<file path="src/rtl/alu_issue_ctrl_if.sv">
// Instruction handshake and per-instruction result bundle between an issuer
// (master) and the ALU issue controller (slave).
interface alu_issue_ctrl_if #(
    parameter int DW   = 8,
    parameter int RA_W = 2
);
    localparam int IW = 5 + 3 * RA_W + DW;

    logic [IW-1:0]   instr_in;
    logic            instr_valid;
    logic            instr_ready;
    logic            res_valid;
    logic [DW-1:0]   res_data;
    logic [RA_W-1:0] res_rd;
    logic            res_zero;
    logic            err_div0;
    logic            err_illegal;

    modport master (
        output instr_in, instr_valid,
        input  instr_ready, res_valid, res_data, res_rd, res_zero,
               err_div0, err_illegal
    );

    modport slave (
        input  instr_in, instr_valid,
        output instr_ready, res_valid, res_data, res_rd, res_zero,
               err_div0, err_illegal
    );
endinterface

</file>
<file path="src/rtl/alu_issue_ctrl.sv">
// Front-end sequencer for the 8-bit ALU: decodes instructions, reads a 4x8
// register file, drives the ALU operands, captures the result one cycle later
// and writes it back, reporting completion and error status per instruction.
module alu_issue_ctrl #(
    parameter int         DW     = 8,
    parameter int         RA_W   = 2,
    parameter logic [4:0] LDI_OP = 5'b10000
) (
    input  logic            clk,
    input  logic            rst,
    alu_issue_ctrl_if.slave bus,
    output logic [4:0]      alu_sel,
    output logic [DW-1:0]   alu_a,
    output logic [DW-1:0]   alu_b,
    input  logic [DW-1:0]   alu_c,
    input  logic [RA_W-1:0] dbg_addr,
    output logic [DW-1:0]   dbg_data
);

    localparam int NREG = 2 ** RA_W;

    typedef enum logic [1:0] {IDLE, EXEC, DONE} state_t;

    state_t          state;
    logic [DW-1:0]   regs [NREG];

    // Fields of the instruction currently offered on the bus
    logic [4:0]      op;
    logic [RA_W-1:0] rd;
    logic [RA_W-1:0] rs1;
    logic [RA_W-1:0] rs2;
    logic [DW-1:0]   imm;
    logic [DW-1:0]   opnd_a;
    logic [DW-1:0]   opnd_b;
    logic            accept;

    // Decode results
    logic [4:0]      dec_sel;
    logic [DW-1:0]   dec_b;
    logic            dec_drive;
    logic            dec_ldi;
    logic            dec_illegal;
    logic            dec_div0;

    // State captured at the accept edge for use at the completion edge
    logic [RA_W-1:0] rd_q;
    logic [DW-1:0]   imm_q;
    logic            ldi_q;
    logic            illegal_q;
    logic            div0_q;

    // Registered result outputs
    logic            res_valid_q;
    logic [DW-1:0]   res_data_q;
    logic [RA_W-1:0] res_rd_q;
    logic            res_zero_q;
    logic            err_div0_q;
    logic            err_illegal_q;

    assign op     = bus.instr_in[5+3*RA_W+DW-1 -: 5];
    assign rd     = bus.instr_in[3*RA_W+DW-1 -: RA_W];
    assign rs1    = bus.instr_in[2*RA_W+DW-1 -: RA_W];
    assign rs2    = bus.instr_in[RA_W+DW-1 -: RA_W];
    assign imm    = bus.instr_in[DW-1:0];
    assign opnd_a = regs[rs1];
    assign opnd_b = regs[rs2];

    // Ready is forced low during reset so nothing is accepted on a reset edge
    assign bus.instr_ready = !rst && (state != EXEC);
    assign accept          = bus.instr_valid && bus.instr_ready;

    assign bus.res_valid   = res_valid_q;
    assign bus.res_data    = res_data_q;
    assign bus.res_rd      = res_rd_q;
    assign bus.res_zero    = res_zero_q;
    assign bus.err_div0    = err_div0_q;
    assign bus.err_illegal = err_illegal_q;

    assign dbg_data = regs[dbg_addr];

    // Map opcodes onto ALU selects; unary ops become binary ops with a constant B
    always_comb begin
        dec_sel     = op;
        dec_b       = opnd_b;
        dec_drive   = 1'b1;
        dec_ldi     = 1'b0;
        dec_illegal = 1'b0;
        dec_div0    = 1'b0;
        if (op == LDI_OP) begin
            dec_ldi   = 1'b1;
            dec_drive = 1'b0;
        end else if (op[4]) begin
            dec_illegal = 1'b1;
            dec_drive   = 1'b0;
        end else begin
            case (op)
                5'b00011: dec_div0 = (opnd_b == '0);
                5'b00100: begin dec_sel = 5'b00000; dec_b = DW'(1); end
                5'b00101: begin dec_sel = 5'b00001; dec_b = DW'(1); end
                5'b00110: begin dec_sel = 5'b00010; dec_b = DW'(2); end
                5'b00111: begin dec_sel = 5'b00011; dec_b = DW'(2); end
                5'b01011: begin dec_sel = 5'b01010; dec_b = '1;     end
                default:  ;
            endcase
        end
    end

    // Sequencer: accept in IDLE/DONE, complete and write back on the next edge
    always_ff @(posedge clk) begin
        if (rst) begin
            state         <= IDLE;
            alu_sel       <= '0;
            alu_a         <= '0;
            alu_b         <= '0;
            rd_q          <= '0;
            imm_q         <= '0;
            ldi_q         <= 1'b0;
            illegal_q     <= 1'b0;
            div0_q        <= 1'b0;
            res_valid_q   <= 1'b0;
            res_data_q    <= '0;
            res_rd_q      <= '0;
            res_zero_q    <= 1'b0;
            err_div0_q    <= 1'b0;
            err_illegal_q <= 1'b0;
            for (int i = 0; i < NREG; i++) begin
                regs[i] <= '0;
            end
        end else begin
            res_valid_q   <= 1'b0;
            res_zero_q    <= 1'b0;
            err_div0_q    <= 1'b0;
            err_illegal_q <= 1'b0;
            case (state)
                EXEC: begin
                    res_valid_q <= 1'b1;
                    res_rd_q    <= rd_q;
                    if (illegal_q) begin
                        err_illegal_q <= 1'b1;
                        res_data_q    <= '0;
                    end else if (div0_q) begin
                        err_div0_q <= 1'b1;
                        res_data_q <= '0;
                    end else if (ldi_q) begin
                        regs[rd_q] <= imm_q;
                        res_data_q <= imm_q;
                        res_zero_q <= (imm_q == '0);
                    end else begin
                        regs[rd_q] <= alu_c;
                        res_data_q <= alu_c;
                        res_zero_q <= (alu_c == '0);
                    end
                    state <= DONE;
                end
                default: begin
                    if (accept) begin
                        rd_q      <= rd;
                        imm_q     <= imm;
                        ldi_q     <= dec_ldi;
                        illegal_q <= dec_illegal;
                        div0_q    <= dec_div0;
                        if (dec_drive) begin
                            alu_sel <= dec_sel;
                            alu_a   <= opnd_a;
                            alu_b   <= dec_b;
                        end
                        state <= EXEC;
                    end else begin
                        state <= IDLE;
                    end
                end
            endcase
        end
    end

endmodule

</file>
<file path="src/flat_wrapper.sv">
// flat-port wrapper written by rule: the top's interface ports become plain ports
module alu_issue_ctrl_flat 
#(
    parameter int         DW     = 8,
    parameter int         RA_W   = 2,
    parameter logic [4:0] LDI_OP = 5'b10000
)
  (clk, rst, alu_sel, alu_a, alu_b, alu_c, dbg_addr, dbg_data, bus_instr_in, bus_instr_valid, bus_instr_ready, bus_res_valid, bus_res_data, bus_res_rd, bus_res_zero, bus_err_div0, bus_err_illegal);
  alu_issue_ctrl_if #(.DW(DW), .RA_W(RA_W)) bus_i ();
  input  logic clk;
  input  logic rst;
  output logic [4:0] alu_sel;
  output logic [DW-1:0] alu_a;
  output logic [DW-1:0] alu_b;
  input  logic [DW-1:0] alu_c;
  input  logic [RA_W-1:0] dbg_addr;
  output logic [DW-1:0] dbg_data;
  input wire logic [$bits(bus_i.instr_in)-1:0] bus_instr_in;
  input wire logic [$bits(bus_i.instr_valid)-1:0] bus_instr_valid;
  output wire logic [$bits(bus_i.instr_ready)-1:0] bus_instr_ready;
  output wire logic [$bits(bus_i.res_valid)-1:0] bus_res_valid;
  output wire logic [$bits(bus_i.res_data)-1:0] bus_res_data;
  output wire logic [$bits(bus_i.res_rd)-1:0] bus_res_rd;
  output wire logic [$bits(bus_i.res_zero)-1:0] bus_res_zero;
  output wire logic [$bits(bus_i.err_div0)-1:0] bus_err_div0;
  output wire logic [$bits(bus_i.err_illegal)-1:0] bus_err_illegal;
  assign bus_i.instr_in = bus_instr_in;
  assign bus_i.instr_valid = bus_instr_valid;
  assign bus_instr_ready = bus_i.instr_ready;
  assign bus_res_valid = bus_i.res_valid;
  assign bus_res_data = bus_i.res_data;
  assign bus_res_rd = bus_i.res_rd;
  assign bus_res_zero = bus_i.res_zero;
  assign bus_err_div0 = bus_i.err_div0;
  assign bus_err_illegal = bus_i.err_illegal;
  alu_issue_ctrl #(.DW(DW), .RA_W(RA_W), .LDI_OP(LDI_OP)) u_core (.clk(clk), .rst(rst), .bus(bus_i), .alu_sel(alu_sel), .alu_a(alu_a), .alu_b(alu_b), .alu_c(alu_c), .dbg_addr(dbg_addr), .dbg_data(dbg_data));
endmodule
</file>
<file path="config.mk">
export PLATFORM = asap7
export DESIGN_NAME = alu_issue_ctrl_flat
export DESIGN_NICKNAME = d
export VERILOG_FILES = /design/src/rtl/alu_issue_ctrl_if.sv /design/src/rtl/alu_issue_ctrl.sv /design/src/flat_wrapper.sv
export SDC_FILE = /design/constraint.sdc
export NUM_CORES = 1
export LEC_CHECK = 0
export ABC_AREA = 1
export ABC_CLOCK_PERIOD_IN_PS = 160
export BUFFER_PORTS_ARGS = -buffer_cell BUFx4_ASAP7_75t_R
export CORE_UTILIZATION = 49
export CORNER = BC
export DETAILED_ROUTE_END_ITERATION = 8
export PLACE_DENSITY = 0.72
export SLEW_MARGIN = 20
export SYNTH_ARGS = -nofsm -noshare
export SYNTH_HDL_FRONTEND = slang
export SYNTH_SLANG_ARGS = --single-unit
</file>
<file path="constraint.sdc">
# times in ps, capacitances in fF
create_clock -name clk -period 160 [get_ports clk]
set_clock_uncertainty 5 [all_clocks]
set_input_delay 24 -clock clk [delete_from_list [all_inputs] [get_ports clk]]
set_output_delay 24 -clock clk [all_outputs]
set_load 1 [all_outputs]
</file>
Yosys cells after proc, flatten, opt, wreduce, memory -nomap -nowiden. Memory sizes are Yosys's and may differ from the RTL's. A register that Yosys moved wholly into a read port is not among the register bits. Cells that the tools add are included.

Equal/unequal tests: 9. Muxes and demuxes: 41. Bitwise logic cells: 2. Reductions and logical operators: 15.

Operators with widths (number): $mux W8 (7); $mux W1 (28); $logic_not A8 Y1 (3); $pmux W8 S3 (1); $eq A5 B3 Y1 const B (4); $pmux W4 S5 (1); $mux W5 (2); $reduce_or A2 Y1 (4); $reduce_or A8 Y1 (1); $eq A5 B2 Y1 const B (1); $eq A5 B4 Y1 const B (1); $eq A5 B5 Y1 const B (1); $mux W2 (2); $reduce_or A4 Y1 (1); $reduce_and A3 Y1 (1); $reduce_or A3 Y1 (1); $eq A2 B1 Y1 const B (1); $logic_and A1 B1 Y1 (2); $ne A2 B1 Y1 const B (1); $reduce_and A2 Y1 (1); $logic_not A1 Y1 (1); $not A1 Y1 (1); $or A1 B1 Y1 (1).

Bits in registers: 42. Memory bits (writable): 32. Bits of input ports: 32. Output and inout bits: 44. Logic and storage cells: 83. Memories kept: 1.

Memories: u_core.regs (depth 4, bits a word 8, rd ports 3, clocked after Yosys merged registers in 1, wr ports 4, line alu_issue_ctrl.sv:25) `logic [DW-1:0] regs [NREG];`.

Logic depth before layout (Yosys ltp).
Word-level depth: 9. Gate-level depth with buffers: 9. Mapped depth without buffers: 8.

Worst setup path after synthesis. OpenSTA, ideal clock, no wires.

Kind: flip-flop to flip-flop. Start: register, netlist name u_core.bus.res_valid. End: memory u_core.regs[0][0]. Library setup time: 12.0 ps. Arrival: 169.9 ps. Data required time: 143.0 ps. Path slack: -26.9 ps. Cell stages (with the launch flop): 10. Path buffers: 1. Period minus slack after synthesis: 186.9 ps. Cell sequence: DFFHQNx1 > INVx3 > NOR2x2 > AND3x1 > BUFx6f > NAND2x2 > INVx3 > NAND2x2 > NAND2x2 > OAI22x1.

RTL lines (line): end: declaration (alu_issue_ctrl.sv:25).

==> results.py <==
metrics = {
    "timing": {
        "period_needed_ps": 183,
        "finalSetupViolCount": 76,
        "tns_ps": -848,
        "slew_headroom_pct": 73.3,
        "tightest_slew_ps": 85.5,
        "layout_setup_ws_ps": -22.7,
        "rsz0062_at_grt": "yes",
        "min_period_over_period_pct": 114,
        "hold_violations": 0,
        "slew_violations": 0,
        "holdWs_ps": 5.42,
        "timing.fmax_mhz": 5470,
    },
    "placement": {
        "io_buffers": 75,
        "dp_hpwl_um": 1040,
        "place_inst": 695,
        "gp_congestion": 0.595,
    },
    "routing": {
        "wl_m2_um": 541,
        "drc": 0,
        "wl_m3_um": 701,
        "wl_per_cell_um": 1.84,
        "vias_per_cell": 6.55,
        "drt_iter0_markers": 75,
        "route.m4.wl_um": 135,
        "wl_um": 1420,
        "dr_total_vias": 5054,
        "ant_nets": 0,
        "drt-pass1-iter-count": 4,
    },
    "global_route": {
        "grt_pass1_vias": 4646,
        "grt_usage_pct": 9.59,
        "grt_pass1_wl_um": 2200,
        "gr-total-overflow": 0,
        "grt_max_degree": 21,
    },
    "worst_setup_path": {
        "cp-end-kind": "output port",
        "cp_common_cell": "AO21x1",
        "cpMaxStageDelayCell": "DFFHQNx2",
        "worstPathMaxFanout": 2,
        "crit_end": "dbg_data[7]",
        "crit_start": "u_core.regs[0][7]$_SDFFCE_PN0P_",
        "crit_chain": "AO21x1, AO21x1, NAND2x1, BUFx4f",
        "worstReg2RegStart": "u_core.bus.res_valid$_SDFF_PP0_",
        "worstSetupPathType": "reg2out",
        "cp-start-kind": "flip-flop",
        "critPathMaxStageDelay_ps": 47,
        "r2r_end": "u_core.regs[3][2]$_DFFE_PP_",
        "reg2reg_depth": 9,
        "worstPathRequired_ps": 131,
        "r2r_slack_ps": -20,
        "worstPathArrival_ps": 154,
    },
    "run_status": {
        "outcome": "complete, but fails checks",
        "violations": "setup timing",
    },
    "floorplan": {
        "die_w_um": 13.3,
        "dieArea_um2": 176,
        "ios": 76,
        "fp.dieH_um": 13.3,
        "core_um2": 124,
        "row_count": 41,
        "floorplan.initialDensity_pct": 50.2,
    },
    "clock_tree": {
        "cts.root.buffer_cell": "BUFx4",
        "clock_latency_ps": 50,
        "numCtsBuffers": 9,
        "numClockSinks": 81,
        "clockBufferDepth": 2,
        "cts.clk_slew.worst_paths_ps": 21,
        "cts_tree": "done",
        "htreeDepth": 3,
    },
    "synthesis": {
        "synthCells": 511,
        "synth_top_area_share_pct": 37.9,
        "syn_area_um2": 62.4,
        "synth_ff_type": "DFFHQNx1",
        "synth.distinct_cells": 30,
        "yosysSeqAreaShare_pct": 37.9,
        "synth_common_cells": "DFFHQNx1 (81), AO21x1 (68), INVx1 (67)",
        "synthMostInstantiatedCell": "DFFHQNx1",
        "synth_area_leaders": "DFFHQNx1 (38%), AO21x1 (9.5%), NOR2x1 (8.8%)",
        "yosysTopAreaCell": "DFFHQNx1",
        "postSynthAreaPerCell_um2": 0.122,
        "ys_warn_count": 1,
        "async_flop_share_pct": 0,
        "syn_nets": 543,
        "synth-seq-cells": 81,
    },
    "finish": {
        "synthToLayoutAreaGrowth_pct": 37.6,
        "fillers": 611,
        "diodes": 0,
        "fin_cells": 772,
        "drive_gt1_share_pct": 44.3,
        "layout.nets": 717,
        "fin_util_pct": 69.1,
    },
    "flow_run": {
        "max_cap_viol_count": 0,
    },
    "power": {
        "power_frac_clock_pct": 36.0,
        "p_seq_share_pct": 43.0,
        "swShare_pct": 26.2,
        "p_int_w": 0.00140,
        "p_leak_nw": 60.5,
        "p_sw_w": 0.000497,
        "ir_worst_vdd_mv": 14.2,
        "pwr_density_cell_nw_per_um2": 22100,
        "share_comb_of_total_power_pct": 21.0,
    },
    "worst_hold_path": {
        "worstHoldPathType": "in2reg",
    },
}
cell usage in the layout, fill, tap and decap left out, types with 3 or more instances in the layout:
| cell type | n |
|---|---|
| OAI22x1 | 19 |
| AND2x2 | 7 |
| BUFx4f | 9 |
| OA211x2 | 7 |
| AND3x1 | 10 |
| AND2x4 | 6 |
| BUFx4 | 74 |
| AOI21x1 | 20 |
| NAND2x1 | 45 |
| OR3x1 | 3 |
| AO21x1 | 68 |
| OAI21x1 | 17 |
| AO32x1 | 8 |
| NAND2x2 | 8 |
| BUFx6f | 30 |
| NOR2x1 | 57 |
| BUFx3 | 59 |
| INVx5 | 3 |
| DFFHQNx2 | 14 |
| INVx2 | 5 |
| OR4x1 | 3 |
| INVx3 | 10 |
| INVx1 | 58 |
| NOR2x2 | 8 |
| BUFx2 | 22 |
| DFFHQNx1 | 67 |
| OA21x2 | 34 |
power groups by stage:
stage	clock [W]	combinational [W]	sequential [W]
floorplan	0	0.000228	0.000848
CTS	0.000689	0.000382	0.000816
global placement	0	0.000332	0.000850
detailed placement	0	0.000335	0.000851
finish	0.000683	0.000399	0.000815
global route	0.000713	0.000414	0.000816
registers in the layout (all words and copies together) (netlist names), 2 cells and up:
signal / flops
u_core.regs: 32
u_core.alu_a: 8
u_core.rd_q: 2
u_core.imm_q: 8
u_core.bus.res_rd: 2
u_core.alu_b: 8
u_core.alu_sel: 5
u_core.bus.res_data: 8
timing repair:
| action | in CTS | in global routing |
|---|---|---|
| gates resized for setup | 55 | 40 |
| endpoints found under the hold margin | 14 | 3 |
| pin swaps | 39 | 26 |
| cloned | 2 | 5 |
| setup buffers | 29 | 8 |
| hold buffers | 19 | 3 |
| setup endpoints to repair | 57 | 84 |
worst max-delay path: cells and delay by family (launching register included):
| kind | cells | cell delay, ps |
|---|---|---|
| buffers and inverters | 1 | 13 |
| and+or+nand+nor | 1 | 9 |
| AOI/OAI and AO/OA | 2 | 35 |
| DFF | 1 | 47 |
worst min-delay path by stage:
stage	from	to	slack, ps	depth (start not counted)
3_5_place_dp	u_core.alu_sel[4]$_SDFFE_PP0P_	u_core.alu_sel[4]$_SDFFE_PP0P_	37	2
2_1_floorplan	bus_instr_in[14]	u_core.alu_sel[0]$_SDFFE_PP0P_	20	2
3_3_place_gp	u_core.alu_sel[4]$_SDFFE_PP0P_	u_core.alu_sel[4]$_SDFFE_PP0P_	37	2
4_1_cts	bus_instr_in[17]	u_core.alu_sel[2]$_SDFFE_PP0P_	0.4	3
6_report	bus_instr_in[2]	u_core.imm_q[2]$_SDFFE_PP0P_	5	3
5_1_grt	bus_instr_in[1]	u_core.imm_q[1]$_SDFFE_PP0P_	2	3
cells by family (layout without fill, tap and decap cells):
| group | count (synthesis) | after routing | share of synthesized area (%) |
|---|---|---|---|
| flip-flops | 81 | 81 | 37.9 |
| AO/OA/AOI/OAI | 177 | 177 | 30.3 |
| AND/OR/NAND/NOR | 154 | 155 | 23.0 |
| buffers and inverters | 99 | 277 | 8.88 |
layout make-up:
class	instances	area, um2	share of cell area, %
multi-input combinational	332	34.4	40.1
clock inverter	3	0.262	0.306
inverter	74	3.72	4.33
clock buffer	13	2.26	2.63
sequential	81	23.8	27.7
timing repair inverter	2	0.204	0.238
timing repair buffer	185	18.8	21.9
tap	82	2.39	2.78
metal layers:
layer | share of wire, % | track usage, % | vias to the layer above
M1 | - | - | 2041
M2 | 38 | 21.4 | 2688
M3 | 49 | 19.4 | 281
M4 | 9.5 | 3.13 | 44
M5 | 2.8 | 2.99 | 0
M6 | 0 | 0 | 0
M7 | 0 | 0 | -
through the flow:
stage | power, W | cell area (um2) | setup slack, ps
2_1_floorplan | 0.00108 | 63.0 | -26.5
3_3_place_gp | 0.00118 | 75.6 | -17.8
3_5_place_dp | 0.00119 | 75.6 | -19.7
4_1_cts | 0.00189 | 83.4 | -26.2
5_1_grt | 0.00194 | 85.9 | -29.5
6_report | 0.00190 | 85.9 | -22.7
(Power assumes the default switching activity.)
